The PDK used here is ASAP7 with modified .lib files: the timing, capacitance and power values were changed, while the .lef, .gds and wire RC files are unchanged. All results below are for the modified .lib, and differ from what the original PDK gives.

--- src/rtl/gate_trigger_scheduler.sv ---
// gate_trigger_scheduler
// Collects one-shot fire pulses from the gate array and hands them, round-robin,
// to the shared wire-propagation engine over a valid/ready handshake. Each frame
// ends with a single gate_reset/frame_done pulse so the gates can fire again.
// Optional build macro: SCHED_STATS_EN adds the stat_last / stat_max outputs.
module gate_trigger_scheduler #(
    parameter int unsigned N_GATES  = 8,
    parameter int unsigned ID_W     = 3,
    parameter int unsigned MAX_TRIG = 64,
    parameter int unsigned CNT_W    = 7
) (
    input  logic               clk,
    input  logic               logic_reset_n,
    input  logic               frame_start,
    input  logic [N_GATES-1:0] req,
    output logic               grant_valid,
    output logic [ID_W-1:0]    grant_id,
    input  logic               grant_ready,
    input  logic               eng_done,
    output logic               gate_reset,
    output logic               frame_done,
    output logic               frame_busy,
    output logic               overflow
`ifdef SCHED_STATS_EN
    ,
    output logic [CNT_W-1:0]   stat_last,
    output logic [CNT_W-1:0]   stat_max
`endif
);

    typedef enum logic [1:0] {
        S_IDLE,
        S_ARB,
        S_WAIT,
        S_FLUSH
    } state_t;

    localparam logic [CNT_W-1:0] MAX_CNT = CNT_W'(MAX_TRIG);

    state_t             state;
    logic [N_GATES-1:0] pending;
    logic [N_GATES-1:0] clr;
    logic [ID_W-1:0]    rr_ptr;
    logic [ID_W-1:0]    arb_id;
    logic [ID_W-1:0]    lock_id;
    logic [ID_W-1:0]    sel_id;
    logic [ID_W-1:0]    next_ptr;
    logic               lock;
    logic               found;
    logic               any_pending;
    logic               handshake;
    logic [CNT_W-1:0]   trig_cnt;
    int unsigned        idx;

    // Round-robin search: first pending gate at or after rr_ptr, wrapping to 0
    always_comb begin
        arb_id = '0;
        found  = 1'b0;
        idx    = 0;
        for (int unsigned k = 0; k < N_GATES; k++) begin
            idx = (32'(rr_ptr) + k) % N_GATES;
            if (!found && pending[idx]) begin
                found  = 1'b1;
                arb_id = ID_W'(idx);
            end
        end
    end

    // Offer decode; a stalled offer keeps its locked id so late requests cannot reorder it
    always_comb begin
        any_pending = |pending;
        sel_id      = lock ? lock_id : arb_id;
        grant_valid = (state == S_ARB) && any_pending;
        grant_id    = grant_valid ? sel_id : '0;
        handshake   = grant_valid && grant_ready;
        next_ptr    = (32'(sel_id) == N_GATES - 1) ? '0 : sel_id + 1'b1;
        clr         = '0;
        if (handshake) begin
            clr[sel_id] = 1'b1;
        end
        gate_reset  = (state == S_FLUSH);
        frame_done  = (state == S_FLUSH);
        frame_busy  = (state != S_IDLE);
    end

    // Pending trigger flags: new fire pulses win over the handshake clear; FLUSH drops all
    always_ff @(posedge clk or negedge logic_reset_n) begin
        if (!logic_reset_n) begin
            pending <= '0;
        end else if (state == S_FLUSH) begin
            pending <= '0;
        end else begin
            pending <= (pending & ~clr) | req;
        end
    end

    // Frame FSM with round-robin pointer, grant counter, overflow flag and offer lock
    always_ff @(posedge clk or negedge logic_reset_n) begin
        if (!logic_reset_n) begin
            state    <= S_IDLE;
            rr_ptr   <= '0;
            trig_cnt <= '0;
            overflow <= 1'b0;
            lock     <= 1'b0;
            lock_id  <= '0;
        end else begin
            case (state)
                S_IDLE: begin
                    if (frame_start) begin
                        state    <= S_ARB;
                        trig_cnt <= '0;
                        overflow <= 1'b0;
                    end
                end
                S_ARB: begin
                    if (handshake) begin
                        rr_ptr   <= next_ptr;
                        trig_cnt <= trig_cnt + 1'b1;
                        lock     <= 1'b0;
                        state    <= S_WAIT;
                    end else if (!any_pending) begin
                        lock  <= 1'b0;
                        state <= S_FLUSH;
                    end else begin
                        lock    <= 1'b1;
                        lock_id <= sel_id;
                    end
                end
                S_WAIT: begin
                    if (eng_done) begin
                        if (trig_cnt == MAX_CNT) begin
                            overflow <= 1'b1;
                            state    <= S_FLUSH;
                        end else begin
                            state <= S_ARB;
                        end
                    end
                end
                S_FLUSH: begin
                    state <= S_IDLE;
                end
                default: begin
                    state <= S_IDLE;
                end
            endcase
        end
    end

`ifdef SCHED_STATS_EN
    // Frame statistics captured as each frame is flushed
    always_ff @(posedge clk or negedge logic_reset_n) begin
        if (!logic_reset_n) begin
            stat_last <= '0;
            stat_max  <= '0;
        end else if (state == S_FLUSH) begin
            stat_last <= trig_cnt;
            if (trig_cnt > stat_max) begin
                stat_max <= trig_cnt;
            end
        end
    end
`endif

endmodule

--- config.mk ---
export PLATFORM = asap7
export DESIGN_NAME = gate_trigger_scheduler
export DESIGN_NICKNAME = d
export VERILOG_FILES = /design/src/rtl/gate_trigger_scheduler.sv
export SDC_FILE = /design/constraint.sdc
export NUM_CORES = 1
export LEC_CHECK = 0
export ABC_AREA = 1
export BUFFER_PORTS_ARGS = -buffer_cell BUFx2_ASAP7_75t_R
export CORE_UTILIZATION = 30
export CORNER = WC
export DETAILED_ROUTE_END_ITERATION = 16
export HOLD_SLACK_MARGIN = 15.0
export PLACE_DENSITY = 0.52
export SLEW_MARGIN = 20
export SYNTH_ARGS = -nofsm -noshare
export SYNTH_HDL_FRONTEND = slang
export SYNTH_SLANG_ARGS = --single-unit
export WC_NLDM_LIB_FILES = /design/modified/asap7sc7p5t_AO_RVT_SS_nldm_211120.lib /design/modified/asap7sc7p5t_INVBUF_RVT_SS_nldm_220122.lib /design/modified/asap7sc7p5t_OA_RVT_SS_nldm_211120.lib /design/modified/asap7sc7p5t_SIMPLE_RVT_SS_nldm_211120.lib /design/modified/asap7sc7p5t_SEQ_RVT_SS_nldm_220123.lib
--- constraint.sdc ---
# times in ps, capacitances in fF
create_clock -name clk -period 704 [get_ports clk]
set_clock_uncertainty 5 [all_clocks]
set_input_delay 105.6 -clock clk [delete_from_list [all_inputs] [get_ports clk]]
set_output_delay 105.6 -clock clk [all_outputs]
set_load 5 [all_outputs]
--- asap7_excerpts/config.mk ---
# Some lines of asap7/config.mk
# The design's config.mk overrides what is set with ?=.
export DONT_USE_CELLS          = *x1p*_ASAP7* *xp*_ASAP7*
export DONT_USE_CELLS          += SDF* ICG*
export MIN_ROUTING_LAYER       ?= M2
export MIN_CLK_ROUTING_LAYER   ?= M4
export MAX_ROUTING_LAYER       ?= M7
--- asap7_excerpts/tech.lef ---
# Some lines of asap7/lef/asap7_tech_1x_201209.lef
LAYER M1
  TYPE ROUTING ;
  DIRECTION VERTICAL ;
  PITCH 0.036 ;
  WIDTH 0.018 ;
END M1
LAYER M2
  TYPE ROUTING ;
  DIRECTION HORIZONTAL ;
  WIDTH 0.018 ;
  PITCH 0.045 0.036 ;
END M2
LAYER M3
  TYPE ROUTING ;
  DIRECTION VERTICAL ;
  PITCH 0.036 ;
  WIDTH 0.018 ;
END M3
LAYER M4
  TYPE ROUTING ;
  DIRECTION HORIZONTAL ;
  PITCH 0.048 ;
  WIDTH 0.024 ;
END M4
LAYER M5
  TYPE ROUTING ;
  DIRECTION VERTICAL ;
  PITCH 0.048 ;
  WIDTH 0.024 ;
END M5
LAYER M6
  TYPE ROUTING ;
  DIRECTION HORIZONTAL ;
  PITCH 0.064 ;
  WIDTH 0.032 ;
END M6
LAYER M7
  TYPE ROUTING ;
  DIRECTION VERTICAL ;
  PITCH 0.064 ;
  WIDTH 0.032 ;
  TYPE ROUTING ;
  DIRECTION VERTICAL ;
END M7
# Some lines of asap7/lef/asap7sc7p5t_28_R_1x_220121a.lef
SITE asap7sc7p5t
  CLASS CORE ;
  SIZE 0.054 BY 0.270 ;
END asap7sc7p5t
--- asap7_excerpts/setRC.tcl ---
# Some lines of asap7/setRC.tcl
# kohm/um and fF/um, for estimates until the routed wires are extracted.
set_layer_rc -layer M2 -resistance 4.62311E-02 -capacitance 1.84542E-01
set_layer_rc -layer M3 -resistance 3.63251E-02 -capacitance 1.53955E-01
set_layer_rc -layer M4 -resistance 2.03083E-02 -capacitance 1.89434E-01
set_layer_rc -layer M5 -resistance 1.93005E-02 -capacitance 1.71593E-01
set_layer_rc -layer M6 -resistance 1.18619E-02 -capacitance 1.76146E-01
set_layer_rc -layer M7 -resistance 1.25311E-02 -capacitance 1.47030E-01
set_wire_rc -signal -resistance 3.23151E-02 -capacitance 1.73323E-01
set_wire_rc -clock -resistance 5.13971E-02 -capacitance 1.44549E-01
--- asap7_excerpts/modified/cells.lib ---
/* modified .lib (not the original values) */
/* An excerpt, not the whole library; the values are the modified ones that the flow read. It holds,
   for a selection of cell families, the type with the most instances after synthesis (run 1). Some
   cells of the worst setup path after synthesis (run 1) are included. Some of that path's arcs have
   their delay table, with only the index points near the path's slews and loads. Of an arc's
   conditions, only those that set its delay on the path are kept. The other tables are samples, cut
   to their first index points. All files have the units and conditions of the first. Other cells,
   attributes and tables are omitted. */
/* /design/modified/asap7sc7p5t_AO_RVT_SS_nldm_211120.lib (modified) */
library (asap7sc7p5t_AO_RVT_SS_nldm_211120) {
  delay_model : table_lookup;
  capacitive_load_unit (1,ff);
  leakage_power_unit : "1pW";
  time_unit : "1ps";
  voltage_unit : "1V";
  input_threshold_pct_fall : 50;
  input_threshold_pct_rise : 50;
  nom_voltage : 0.63;
  output_threshold_pct_fall : 50;
  output_threshold_pct_rise : 50;
  slew_lower_threshold_pct_fall : 10;
  slew_lower_threshold_pct_rise : 10;
  slew_upper_threshold_pct_fall : 90;
  slew_upper_threshold_pct_rise : 90;
  lu_table_template (delay_template_7x7_x1) {
    variable_1 : input_net_transition;
    variable_2 : total_output_net_capacitance;
  }
  power_lut_template (power_template_7x7_x1) {
    variable_1 : input_transition_time;
    variable_2 : total_output_net_capacitance;
  }
  cell (AOI21x1_ASAP7_75t_R) {
    area : 0.11664;
    leakage_power () {
      value : 3074.91;
    }
    pin (Y) {
      direction : output;
      function : "(!A1 * !B) + (!A2 * !B)";
      max_capacitance : 23.04;
      timing () {
        related_pin : "A1";
        timing_sense : negative_unate;
        timing_type : combinational;
        cell_rise (delay_template_7x7_x1) {
          index_1 ("5, 10, 20, 40");
          index_2 ("1.44, 2.88, 5.76");
          values ( \
            "12.5033, 18.5212, 30.4099", \
            "13.3322, 19.3722, 31.3096", \
            "14.8897, 20.9845, 32.9922", \
            "17.681, 24.0738, 36.161" \
          );
        }
      }
      internal_power () {
        related_pin : "B";
        when : "(!A1 * !A2)";
        rise_power (power_template_7x7_x1) {
          index_1 ("5, 10, 20");
          index_2 ("0.36, 0.72");
          values ( \
            "0.160522, 0.162487", \
            "0.157755, 0.158798", \
            "0.154562, 0.155589" \
          );
        }
      }
    }
    pin (A1) {
      direction : input;
      capacitance : 0.844149;
      rise_capacitance : 0.837064;
      fall_capacitance : 0.844149;
    }
    pin (A2) {
      direction : input;
      capacitance : 0.725989;
      rise_capacitance : 0.725989;
      fall_capacitance : 0.724144;
    }
    pin (B) {
      direction : input;
      capacitance : 0.874407;
      rise_capacitance : 0.874407;
      fall_capacitance : 0.872677;
    }
  }
}
/* /design/modified/asap7sc7p5t_INVBUF_RVT_SS_nldm_220122.lib (modified) */
library (asap7sc7p5t_INVBUF_RVT_SS_nldm_211120) {
  lu_table_template (delay_template_7x7_x1) {
    variable_1 : input_net_transition;
    variable_2 : total_output_net_capacitance;
  }
  cell (BUFx2_ASAP7_75t_R) {
    area : 0.0729;
    leakage_power () {
      value : 4186.7;
    }
    pin (Y) {
      direction : output;
      function : "A";
      max_capacitance : 92.16;
      timing () {
        related_pin : "A";
        timing_sense : positive_unate;
        timing_type : combinational;
        cell_rise (delay_template_7x7_x1) {
          index_1 ("5, 10, 20");
          index_2 ("1.44, 2.88");
          values ( \
            "24.8952, 30.2989", \
            "26.8303, 32.2581", \
            "30.4949, 35.8738" \
          );
        }
      }
    }
    pin (A) {
      direction : input;
      capacitance : 0.572345;
      rise_capacitance : 0.572345;
      fall_capacitance : 0.572204;
    }
  }
  cell (INVx1_ASAP7_75t_R) {
    area : 0.04374;
    leakage_power () {
      value : 1124.38;
    }
    pin (Y) {
      direction : output;
      function : "!A";
      max_capacitance : 46.08;
    }
    pin (A) {
      direction : input;
      capacitance : 0.555615;
      rise_capacitance : 0.555615;
      fall_capacitance : 0.554988;
    }
  }
  cell (INVx4_ASAP7_75t_R) {
    area : 0.08748;
    pin (Y) {
      direction : output;
      function : "!A";
      max_capacitance : 184.32;
      timing () {
        related_pin : "A";
        timing_sense : negative_unate;
        timing_type : combinational;
        cell_rise (delay_template_7x7_x1) {
          index_1 ("40, 80, 160");
          index_2 ("2.88, 5.76, 11.52, 23.04");
          values ( \
            "17.1008, 23.1921, 32.324, 48.7908", \
            "22.5618, 31.1104, 43.8162, 62.4032", \
            "29.5007, 41.1459, 58.9207, 85.0035" \
          );
        }
      }
    }
    pin (A) {
      direction : input;
      capacitance : 2.0841;
      rise_capacitance : 2.0841;
      fall_capacitance : 2.08227;
    }
  }
}
/* /design/modified/asap7sc7p5t_OA_RVT_SS_nldm_211120.lib (modified) */
library (asap7sc7p5t_OA_RVT_SS_nldm_211120) {
  lu_table_template (delay_template_7x7_x1) {
    variable_1 : input_net_transition;
    variable_2 : total_output_net_capacitance;
  }
  cell (OAI21x1_ASAP7_75t_R) {
    area : 0.11664;
    leakage_power () {
      value : 1947.39;
    }
    pin (Y) {
      direction : output;
      function : "(!A1 * !A2) + (!B)";
      max_capacitance : 46.08;
      timing () {
        related_pin : "B";
        timing_sense : negative_unate;
        timing_type : combinational;
        when : "(!A1 * A2)";
        cell_fall (delay_template_7x7_x1) {
          index_1 ("20, 40, 80");
          index_2 ("0.72, 1.44, 2.88");
          values ( \
            "11.561, 13.9314, 18.4613", \
            "15.0807, 18.1737, 23.3718", \
            "19.7984, 24.1008, 31.0358" \
          );
        }
      }
    }
    pin (A1) {
      direction : input;
      capacitance : 0.863722;
      rise_capacitance : 0.863722;
      fall_capacitance : 0.855523;
    }
    pin (A2) {
      direction : input;
      capacitance : 0.734468;
      rise_capacitance : 0.734468;
      fall_capacitance : 0.732899;
    }
    pin (B) {
      direction : input;
      capacitance : 0.98075;
      rise_capacitance : 0.979978;
      fall_capacitance : 0.98075;
    }
  }
}
/* /design/modified/asap7sc7p5t_SIMPLE_RVT_SS_nldm_211120.lib (modified) */
library (asap7sc7p5t_SIMPLE_RVT_SS_nldm_211120) {
  lu_table_template (delay_template_7x7_x1) {
    variable_1 : input_net_transition;
    variable_2 : total_output_net_capacitance;
  }
  power_lut_template (power_template_7x7_x1) {
    variable_1 : input_transition_time;
    variable_2 : total_output_net_capacitance;
  }
  cell (AND2x2_ASAP7_75t_R) {
    area : 0.08748;
    leakage_power () {
      value : 3139.26;
    }
    pin (Y) {
      direction : output;
      function : "(A * B)";
      max_capacitance : 92.16;
      timing () {
        related_pin : "B";
        timing_sense : positive_unate;
        timing_type : combinational;
        cell_rise (delay_template_7x7_x1) {
          index_1 ("40, 80");
          index_2 ("1.44, 2.88, 5.76");
          values ( \
            "34.8475, 39.8701, 48.764", \
            "43.0481, 48.219, 57.2834" \
          );
        }
      }
    }
    pin (A) {
      direction : input;
      capacitance : 0.371422;
      rise_capacitance : 0.371422;
      fall_capacitance : 0.362838;
    }
    pin (B) {
      direction : input;
      capacitance : 0.407022;
      rise_capacitance : 0.406607;
      fall_capacitance : 0.407022;
    }
  }
  cell (NAND2x1_ASAP7_75t_R) {
    area : 0.08748;
    leakage_power () {
      value : 1805.22;
    }
    pin (Y) {
      direction : output;
      function : "(!A) + (!B)";
      max_capacitance : 46.08;
      timing () {
        related_pin : "B";
        timing_sense : negative_unate;
        timing_type : combinational;
        cell_rise (delay_template_7x7_x1) {
          index_1 ("10, 20");
          index_2 ("2.88, 5.76");
          values ( \
            "17.3014, 28.636", \
            "19.4388, 30.8401" \
          );
        }
      }
      internal_power () {
        related_pin : "B";
        rise_power (power_template_7x7_x1) {
          index_1 ("5, 10");
          index_2 ("0.72, 1.44, 2.88");
          values ( \
            "0.159479, 0.164467, 0.168096", \
            "0.152929, 0.159175, 0.163501" \
          );
        }
      }
    }
    pin (A) {
      direction : input;
      capacitance : 1.01739;
      rise_capacitance : 1.01739;
      fall_capacitance : 0.981662;
    }
    pin (B) {
      direction : input;
      capacitance : 1.01689;
      rise_capacitance : 1.01679;
      fall_capacitance : 1.01689;
    }
  }
  cell (NOR2x1_ASAP7_75t_R) {
    area : 0.08748;
    leakage_power () {
      value : 2258.73;
    }
    pin (Y) {
      direction : output;
      function : "(!A * !B)";
      max_capacitance : 46.08;
      timing () {
        related_pin : "A";
        timing_sense : negative_unate;
        timing_type : combinational;
        cell_rise (delay_template_7x7_x1) {
          index_1 ("5, 10, 20");
          index_2 ("0.72, 1.44");
          values ( \
            "15.1997, 20.2683", \
            "16.9787, 22.0849", \
            "20.0584, 25.2028" \
          );
        }
      }
    }
    pin (A) {
      direction : input;
      capacitance : 0.82738;
      rise_capacitance : 0.803521;
      fall_capacitance : 0.82738;
    }
    pin (B) {
      direction : input;
      capacitance : 0.840976;
      rise_capacitance : 0.840976;
      fall_capacitance : 0.839459;
    }
  }
  cell (OR3x1_ASAP7_75t_R) {
    area : 0.08748;
    leakage_power () {
      value : 1237.79;
    }
    pin (Y) {
      direction : output;
      function : "(A) + (B) + (C)";
      max_capacitance : 46.08;
      timing () {
        related_pin : "A";
        timing_sense : positive_unate;
        timing_type : combinational;
        cell_rise (delay_template_7x7_x1) {
          index_1 ("5, 10");
          index_2 ("0.72, 1.44, 2.88");
          values ( \
            "14.8231, 18.5783, 25.7741", \
            "16.1669, 19.9406, 27.1703" \
          );
        }
      }
    }
    pin (A) {
      direction : input;
      capacitance : 0.450327;
      rise_capacitance : 0.450327;
      fall_capacitance : 0.44972;
    }
    pin (B) {
      direction : input;
      capacitance : 0.41894;
      rise_capacitance : 0.413533;
      fall_capacitance : 0.41894;
    }
    pin (C) {
      direction : input;
      capacitance : 0.419368;
      rise_capacitance : 0.412042;
      fall_capacitance : 0.419368;
    }
  }
  cell (TIEHIx1_ASAP7_75t_R) {
    area : 0.04374;
    leakage_power () {
      value : 1.36551;
    }
    pin (H) {
      direction : output;
      function : "1";
    }
  }
}
/* /design/modified/asap7sc7p5t_SEQ_RVT_SS_nldm_220123.lib (modified) */
library (asap7sc7p5t_SEQ_RVT_SS_nldm_220123) {
  lu_table_template (delay_template_7x7) {
    variable_1 : input_net_transition;
    variable_2 : total_output_net_capacitance;
  }
  power_lut_template (passive_power_template_7x1) {
    variable_1 : input_transition_time;
  }
  cell (DFFASRHQNx1_ASAP7_75t_R) {
    area : 0.37908;
    leakage_power () {
      value : 5686.23;
    }
    pin (QN) {
      direction : output;
      function : "IQN";
      max_capacitance : 46.08;
      timing () {
        related_pin : "CLK";
        timing_sense : non_unate;
        timing_type : rising_edge;
        cell_fall (delay_template_7x7) {
          index_1 ("5, 10");
          index_2 ("2.88, 5.76, 11.52");
          values ( \
            "100.777, 120.711, 152.397", \
            "102.578, 122.497, 154.218" \
          );
        }
      }
    }
    pin (CLK) {
      direction : input;
      capacitance : 0.433982;
      rise_capacitance : 0.433982;
      fall_capacitance : 0.433396;
      internal_power () {
        when : "(!D * !RESETN * !SETN * !QN)";
        rise_power (passive_power_template_7x1) {
          index_1 ("5, 10, 20");
          values ( \
            "0.295053, 0.292867, 0.289406" \
          );
        }
      }
    }
    pin (D) {
      direction : input;
      capacitance : 0.527811;
      rise_capacitance : 0.527811;
      fall_capacitance : 0.521693;
    }
    pin (RESETN) {
      direction : input;
      capacitance : 0.704025;
      rise_capacitance : 0.704025;
      fall_capacitance : 0.701066;
    }
    pin (SETN) {
      direction : input;
      capacitance : 1.02641;
      rise_capacitance : 1.02641;
      fall_capacitance : 1.0259;
    }
    ff (IQN,IQNN) {
      clear : "!SETN";
      clocked_on : "CLK";
      next_state : "!D";
      preset : "!RESETN";
    }
  }
}
Results with the modified .lib:
### Word level (Yosys, flattened, before mapping)

Index checks and enable logic that the tools add are counted.
Widths: inputs -> output; s select.

* $add $sub $neg: 9
* $lt $le $gt $ge: 10
* equality and inequality tests: 10
* multiplexer cells: 53
* bitwise operators: 4
* reductions and logical operators: 27

Operator list (count)
* $lt 3x4->1 const B: 9
* $mux 3: 11
* $bmux 1 s3: 8
* $mux 1: 21
* $mux 8: 2
* $mux 7: 2
* $pmux 7 s2: 1
* $add 3x3->3 const B: 4
* $logic_and 1x1->1: 10
* $mux 2: 5
* $reduce_and 3->1: 3
* $and 8x8->8: 1
* $ne 2x2->1 const B: 4
* $not 8->8: 1
* $or 8x8->8: 1
* $pmux 2 s4: 1
* $reduce_or 8->1: 1
* $add 7x1->7 const B: 1
* $eq 7x7->1 const B: 1
* $logic_not 1->1: 7
* $add 3x1->3 const B: 2
* $add 3x2->3 const B: 2
* $reduce_bool 2->1: 3
* $eq 2x2->1 const B: 2
* other kinds (10): 10

* register bits: 25
* input port bits: 13
* output and inout port bits: 8
* word-level logic and storage cells: 120

### Longest topological paths before layout

Gate-level depths: netlist (run 1).

* depth after elaboration: 34
* depth in mapped cells: 19

### Worst setup path before layout (run 1)

OpenSTA, ideal clock, no wires.

* path type: register to output
* start: register rr_ptr[1]
* end: output grant_id[1]
* arrival: 448.8 ps
* required time: 593.4 ps
* path slack: 144.6 ps
* cell stages (with the launch flop): 14
* path through: DFFASRHQNx1 -> INVx4 -> NAND2x1 -> NAND2x2 -> AOI21x1 -> INVx1 -> OAI21x1 -> NAND2x1 -> NAND3x1 -> AOI211x1 -> NAND2x1 -> OA21x2 -> AOI21x1 -> AND2x2

* cells in the longest elaborated chain, start to end: 26
* elaborated cells between the ends (all ways): 54
* those cells by class: add/sub: 7; mux: 33; reduce/logical: 14

RTL lines
* start, declared: RTL line 43 `logic [ID_W-1:0] rr_ptr;`
* start signal, assigned: RTL line 117 `rr_ptr <= next_ptr;`
* parallel branches: the longest is 23 deep, another holds $add 3x1->3
* $mux 3 *: RTL line 62 `if (!found && pending[idx]) begin`
* $mux 3 *: RTL line 72 `sel_id = lock ? lock_id : arb_id;`
* $mux 3 *: RTL line 74 `grant_id = grant_valid ? sel_id : '0;`
* end, declared: RTL line 17 `output logic [ID_W-1:0] grant_id,`

Every way passes the cells marked *. The select of a mux whose other input is x is not followed.

### Worst setup path in the final report (run 1)

* start: register rr_ptr[2]
* end: output grant_id[0]

Same word-level chain as after synthesis.

### Cells and area after synthesis (run 1), for the excerpt's cell types

Cells by type
* INVx1: count 62, area of all instances 2.712 um^2
* NAND2x1: count 55, area of all instances 4.811 um^2
* AOI21x1: count 47, area of all instances 5.482 um^2
* OAI21x1: count 32, area of all instances 3.732 um^2
* DFFASRHQNx1: count 25, area of all instances 9.477 um^2
* NOR2x1: count 12, area of all instances 1.050 um^2
* OR3x1: count 10, area of all instances 0.875 um^2
* BUFx2: count 10, area of all instances 0.729 um^2
* AND2x2: count 8, area of all instances 0.700 um^2
* INVx4: count 1, area of all instances 0.087 um^2
* TIEHIx1: count 1, area of all instances 0.044 um^2
* other types (21): count 67, area of all instances 8.340 um^2
* all cells: count 330, area of all instances 38.039 um^2

### Cell delays on the worst setup path before layout (run 1)

OpenSTA, ideal clock, no wires.

* path type: register to output
* launch clock arrival: 0.0 ps

Arc by arc
* DFFASRHQNx1: pins CLK->QN, transitions rise->fall, input slew 0.0 ps, output load 6.23 fF, cell delay 121.5 ps, output arrival 121.5 ps
* INVx4: pins A->Y, transitions fall->rise, input slew 88.5 ps, output load 10.35 fF, cell delay 42.7 ps, output arrival 164.2 ps
* NAND2x1: pins B->Y, transitions rise->fall, input slew 52.1 ps, output load 2.10 fF, cell delay 17.6 ps, output arrival 181.8 ps
* NAND2x2: pins B->Y, transitions fall->rise, input slew 20.3 ps, output load 3.28 fF, cell delay 14.6 ps, output arrival 196.4 ps
* AOI21x1: pins A2->Y, transitions rise->fall, input slew 21.3 ps, output load 3.32 fF, cell delay 17.3 ps, output arrival 213.7 ps
* INVx1: pins A->Y, transitions fall->rise, input slew 26.5 ps, output load 1.78 fF, cell delay 21.8 ps, output arrival 235.5 ps
* OAI21x1: pins B->Y, transitions rise->fall, input slew 28.7 ps, output load 1.02 fF, cell delay 14.2 ps, output arrival 249.7 ps
* NAND2x1: pins B->Y, transitions fall->rise, input slew 15.2 ps, output load 3.13 fF, cell delay 19.4 ps, output arrival 269.1 ps
* NAND3x1: pins B->Y, transitions rise->fall, input slew 33.6 ps, output load 2.79 fF, cell delay 17.4 ps, output arrival 286.6 ps
* AOI211x1: pins B->Y, transitions fall->rise, input slew 22.7 ps, output load 3.60 fF, cell delay 33.1 ps, output arrival 319.7 ps
* NAND2x1: pins B->Y, transitions rise->fall, input slew 57.9 ps, output load 3.24 fF, cell delay 22.4 ps, output arrival 342.1 ps
* OA21x2: pins A1->Y, transitions fall->fall, input slew 26.9 ps, output load 0.84 fF, cell delay 27.9 ps, output arrival 370.1 ps
* AOI21x1: pins A1->Y, transitions fall->rise, input slew 10.6 ps, output load 5.20 fF, cell delay 29.1 ps, output arrival 399.2 ps
* AND2x2: pins B->Y, transitions rise->rise, input slew 55.0 ps, output load 5.00 fF, cell delay 49.6 ps, output arrival 448.8 ps

* arrival: 448.8 ps
* required time: 593.4 ps
* path slack: 144.6 ps

Results with the modified .lib:
==> results.json, run 1 <==
{
  "grt-ovfl-total": 0,
  "reg2reg_slack_ps": 165,
  "final_nets": 394,
  "start_kind": "flip-flop",
  "crit_buf_inv": 3,
  "slowest_stage": "DFFASRHQNx1",
  "regToRegEndpoint": "pending[3]",
  "drc_errors": 0,
  "postCtsHoldBufs": 0,
  "area_growth_pct": 13.61,
  "period_minus_slack_ps": 685.9,
  "grt_usage": 0.05560,
  "grt_pass1_wl_microns": 1287,
  "grt_max_degree": 26,
  "outcome": "finished clean",
  "fmax_mhz": 1458,
  "cpPeakStageDelay_ps": 126,
  "synth_top_cells_by_count": "INVx1, NAND2x1, AOI21x1",
  "portBuffers": 20,
  "worstPathRequired_ps": 593,
  "num_io_pins": 21,
  "die_height_microns": 13.26,
  "min_from": "req[2]",
  "syn_area_per_cell_sq_um": 0.1153,
  "rsz0062_at_grt": "false",
  "yosys-top-cells-area": "DFFASRHQNx1, AOI21x1, NAND2x1",
  "timing.rr.start": "rr_ptr[2]",
  "ant_nets": 0,
  "min_to": "pending[2]",
  "min_path_cells": 3,
  "core_area_sq_um": 124.3,
  "clock_latency_ps": 81,
  "wl_per_cell_microns": 1.703,
  "syn_inst": 330,
  "antenna_cells": 0,
  "hold_viol_final": 0,
  "via_per_inst": 6.210,
  "synthMostInstantiatedCell": "INVx1",
  "setup_viol": 0,
  "yosysWarnings": 1,
  "ctsRootBufferMaster": "BUFx4",
  "path_class": "flip-flop to primary output",
  "cts_buffer_depth": 2,
  "first_pass_iters": 4,
  "crit_family": "compound AO/OA/AOI/OAI gates",
  "maxCapViolCount": 0,
  "cp_cell_sequence": "BUFx2 -> NOR2x1 -> AO21x1 -> OAI21x1 -> AOI21x1 -> NAND3x1 -> AOI211x1 -> NAND2x1 -> AOI21x1 -> INVx1 -> AOI21x1 -> AND2x2 -> BUFx3",
  "slew_headroom": 0.3943,
  "initial_core_util": 0.3059,
  "rr_worst_depth": 16,
  "drive_gt1_frac": 0.1842,
  "first_global_vias": 2633,
  "tightest_slew_ps": 193.8,
  "path_clk_slew_ps": 40,
  "hpwl_microns": 659.5,
  "cpMostUsedCell": "AOI21x1",
  "synth_area_sq_um": 38.04,
  "numCtsBuffers": 3,
  "synth_top_cell_by_area": "DFFASRHQNx1",
  "path_max_fanout": 5,
  "synth_cell_types": 32,
  "period_share": 0.9742,
  "die_area_sq_um": 175.8,
  "place.gp.congestion": 0.5744,
  "ys_ff_latch": 25,
  "yosysSeqAreaShare": 0.2491,
  "async_flop_share": 1.000,
  "clock_sinks": 25,
  "wirelength_microns": 787,
  "cts_tree": "done",
  "drv_slew": 0,
  "crit_arrival_ps": 575,
  "fill_cells": 633,
  "cp-end-kind": "primary output",
  "vias": 2869,
  "fin_setup_tns_ps": 0,
  "drtIter0Drc": 56,
  "rows": 41,
  "htree_levels": 1,
  "synth_ff_type": "DFFASRHQNx1",
  "die_x_microns": 13.26,
  "synth_top_area_share": 0.2491,
  "hp-class": "primary input to flip-flop"
}
## how the worst max path moves through the flow
stage	from	depth (start not counted)	end	slack [ps]
finish	rr_ptr[2]	13	grant_id[0]	18
CTS	rr_ptr[0]	15	grant_id[2]	2
global placement	rr_ptr[1]	13	grant_id[1]	64
floorplan	rr_ptr[1]	13	grant_id[1]	145
global route	rr_ptr[1]	14	grant_id[0]	2
detailed placement	rr_ptr[1]	13	grant_id[1]	55
## flip-flops by register name (all words and copies together), names as in the netlist
register	flops
rr_ptr	3
pending	8
overflow	1
lock_id	3
lock	1
trig_cnt	7
state	2
## area by class of cell
class | instances | area [sq um] | area share
multi-input combinational | 221 | 23.62 | 0.5466
sequential | 25 | 9.477 | 0.2193
inverter | 68 | 3.208 | 0.07422
timing repair buffer | 37 | 3.076 | 0.07119
tap | 82 | 2.391 | 0.05533
tie | 25 | 1.094 | 0.02530
clock buffer | 3 | 0.3062 | 0.007085
clock inverter | 1 | 0.04374 | 0.001012
## metal layers
layer | GRT usage | vias up | wire [microns]
M7 | 0 | - | 0
M6 | 0 | 0 | 0
M5 | 0.01072 | 0 | 11
M4 | 0.01102 | 16 | 46
M3 | 0.1121 | 111 | 390
M2 | 0.1363 | 1599 | 339
M1 | - | 1143 | -
## tightest hold or removal path: cells and delay by family
| family | cells | cell delay [ps] |
|---|---|---|
| buf+inv | 2 | 33 |
| compound gates | 1 | 8 |
## what timing repair did
| item | CTS | global route |
|---|---|---|
| pin swaps | 2 | 2 |
| cloned | 0 | 0 |
| resized for setup | 2 | 7 |
| setup buffers | 4 | 9 |
| setup endpoints to repair | 3 | 2 |
## cell usage in the layout, fill, tap and decap left out, types with 2 or more instances in the layout
master / count
NOR2x1: 12
AOI211x1: 7
OAI21x1: 32
BUFx6f: 2
NAND3x1: 4
TIEHIx1: 25
INVx3: 2
AND2x2: 8
AND4x1: 2
OR3x1: 10
BUFx2: 31
AO21x1: 13
BUFx4: 3
AOI21x1: 47
NAND2x1: 55
AND3x1: 4
INVx1: 63
BUFx3: 3
AO32x1: 2
INVx2: 2
AO22x1: 3
NAND2x2: 6
AOI22x1: 3
DFFASRHQNx1: 25
OA21x2: 7
## logic make-up after synthesis
logic type,after synthesis,share of synthesized area
flops,25,0.2491
buf+inv,83,0.1288
simple gates,104,0.2591
compound gates,117,0.3618
other cells,1,0.001150
## stage by stage
stage | util | cells | hold slack (ps) | setup slack, ps | cell area, sq um
after floorplan | - | 354 | 64.32 | 144.6 | 39.09
after detailed placement | 0.3342 | 445 | 67.98 | 55.09 | 41.55
after global routing | 0.3476 | 462 | 32.72 | 2.243 | 43.22
after CTS | 0.3398 | 453 | 32.57 | 2.415 | 42.25
final | 0.3476 | 462 | 33.70 | 18.14 | 43.22
after global placement | 0.3342 | 445 | 67.47 | 63.97 | 41.55
Power of run 1 is left out: the tool's default activity adds up to more than one toggle a clock period on the data nets, which glitch-free logic cannot reach.
==> run 2, diff against run 1 <==
--- a/config.mk
+++ b/config.mk
@@ -11,7 +11,7 @@
 export CORNER = WC
 export DETAILED_ROUTE_END_ITERATION = 16
 export HOLD_SLACK_MARGIN = 15.0
-export PLACE_DENSITY = 0.52
+export PLACE_DENSITY = 0.45
 export SLEW_MARGIN = 20
 export SYNTH_ARGS = -nofsm -noshare
 export SYNTH_HDL_FRONTEND = slang
Results with the modified .lib:
==> results.json, run 2 (synthesis gave the netlist of run 1 again) <==
{
  "outcome": "finished clean",
  "crit_arrival_ps": 572,
  "first_global_vias": 2752,
  "drv_slew": 0,
  "drive_gt1_frac": 0.2157,
  "fill_cells": 651,
  "path_class": "flip-flop to primary output",
  "ant_nets": 0,
  "fin_setup_tns_ps": 0,
  "rsz0062_at_grt": "false",
  "area_growth_pct": 16.94,
  "wirelength_microns": 795,
  "period_minus_slack_ps": 682.8,
  "die_x_microns": 13.26,
  "tightest_slew_ps": 193.4,
  "reg.largest.list": "pending: 8 flops, trig_cnt: 7 flops",
  "hpwl_microns": 643.7,
  "cp-end-kind": "primary output",
  "slew_headroom": 0.3957,
  "largest_register_ffs": 8,
  "reg2reg_slack_ps": 156,
  "first_pass_iters": 4,
  "path_max_fanout": 9,
  "antenna_cells": 0,
  "path_clk_slew_ps": 44,
  "num_io_pins": 21,
  "start_kind": "flip-flop",
  "final_nets": 408,
  "cts_buffer_depth": 2,
  "dp_cells": 444,
  "core_area_sq_um": 124.3,
  "via_per_inst": 6.116,
  "slowest_stage": "DFFASRHQNx1",
  "die_height_microns": 13.26,
  "place.gp.congestion": 0.5332,
  "stdcell_count": 476,
  "cts_tree": "done",
  "crit_buf_inv": 4,
  "cp_cell_sequence": "BUFx10 -> BUFx3 -> OA21x2 -> AO21x1 -> OR3x1 -> NAND2x1 -> AOI211x1 -> NAND2x1 -> INVx2 -> NAND2x1 -> AOI21x1 -> AND2x2 -> BUFx2",
  "wl_per_cell_microns": 1.670,
  "grt-ovfl-total": 0,
  "rows": 41,
  "grt_usage": 0.05758,
  "grt_max_degree": 26,
  "hold_viol_final": 0,
  "htree_levels": 1,
  "cpPeakStageDelay_ps": 99,
  "initial_core_util": 0.3059,
  "largest-register": "pending",
  "postCtsHoldBufs": 0,
  "portBuffers": 20,
  "die_area_sq_um": 175.8,
  "drc_errors": 0,
  "setup_viol": 0,
  "multi_input_area_sq_um": 23.62,
  "final_common_cell": "INVx1",
  "clock_sinks": 25,
  "fmax_mhz": 1465,
  "numCtsBuffers": 3,
  "grt_pass1_wl_microns": 1312,
  "period_share": 0.9699,
  "clock_latency_ps": 82,
  "seqCellArea_sq_um": 9.477,
  "cpMostUsedCell": "NAND2x1",
  "hp-class": "primary input to flip-flop",
  "layout_common_cells": "INVx1, NAND2x1, AOI21x1",
  "vias": 2911,
  "maxCapViolCount": 0,
  "worstPathRequired_ps": 593,
  "crit_family": "buffers and inverters",
  "drtIter0Drc": 43,
  "ctsRootBufferMaster": "BUFx4"
}
==> run 2: changes by cell type in the layout (fill, tap and decap cells not counted), sizes merged <==
| cell | change |
|---|---|
| BUF | +14 |
==> run 2: worst paths after layout <==
path / endpoint / startpoint / cells past startpoint
min: pending[6] / req[6] / 3
min in group asynchronous: pending[6] / logic_reset_n / 1
max in group asynchronous: lock_id[1] / logic_reset_n / 1
max reg2reg: pending[1] / rr_ptr[0] / 15
max: grant_id[2] / rr_ptr[0] / 13
min reg2reg: overflow / overflow / 1
==> run 2: final cells by class <==
type,count,share of cell area
clock buffer,3,0.006883
tie,25,0.02458
inverter,68,0.07211
timing repair buffer,51,0.09669
sequential,25,0.2130
clock inverter,1,0.001967
multi-input combinational,221,0.5310
tap,82,0.05375
==> run 2: what timing repair did <==
item	4_1_cts	5_1_grt
setup endpoints to repair	3	3
pin swaps	1	6
setup buffers	9	19
gates cloned	0	0
gates resized for setup	3	2
==> run 2: layer usage <==
layer  vias up  routed length [microns]  track usage
M1        1171                        -            -
M2        1624                      327       0.1317
M3          95                      414       0.1227
M4          21                       34     0.008995
M5           0                       18      0.01538
M6           0                        0            0
M7           -                        0            0
==> run 2: tightest hold or removal path: cells and delay by family <==
family	cells	cell delay, ps
AOI/OAI and AO/OA	1	8
buffers and inverters	2	33
==> run 2: per-stage QoR <==
stage / hold slack (ps) / worst slack (ps) / util / area, sq um
floorplan: 64.32 / 144.6 / - / 39.09
finish: 30.98 / 21.21 / 0.3578 / 44.48
CTS: 29.10 / 0.6070 / 0.3457 / 42.98
global route: 29.89 / 1.457 / 0.3578 / 44.48
detailed placement: 67.48 / 74.53 / 0.3342 / 41.55
global placement: 67.59 / 81.81 / 0.3342 / 41.55
Power of run 2 is left out for the same reason.
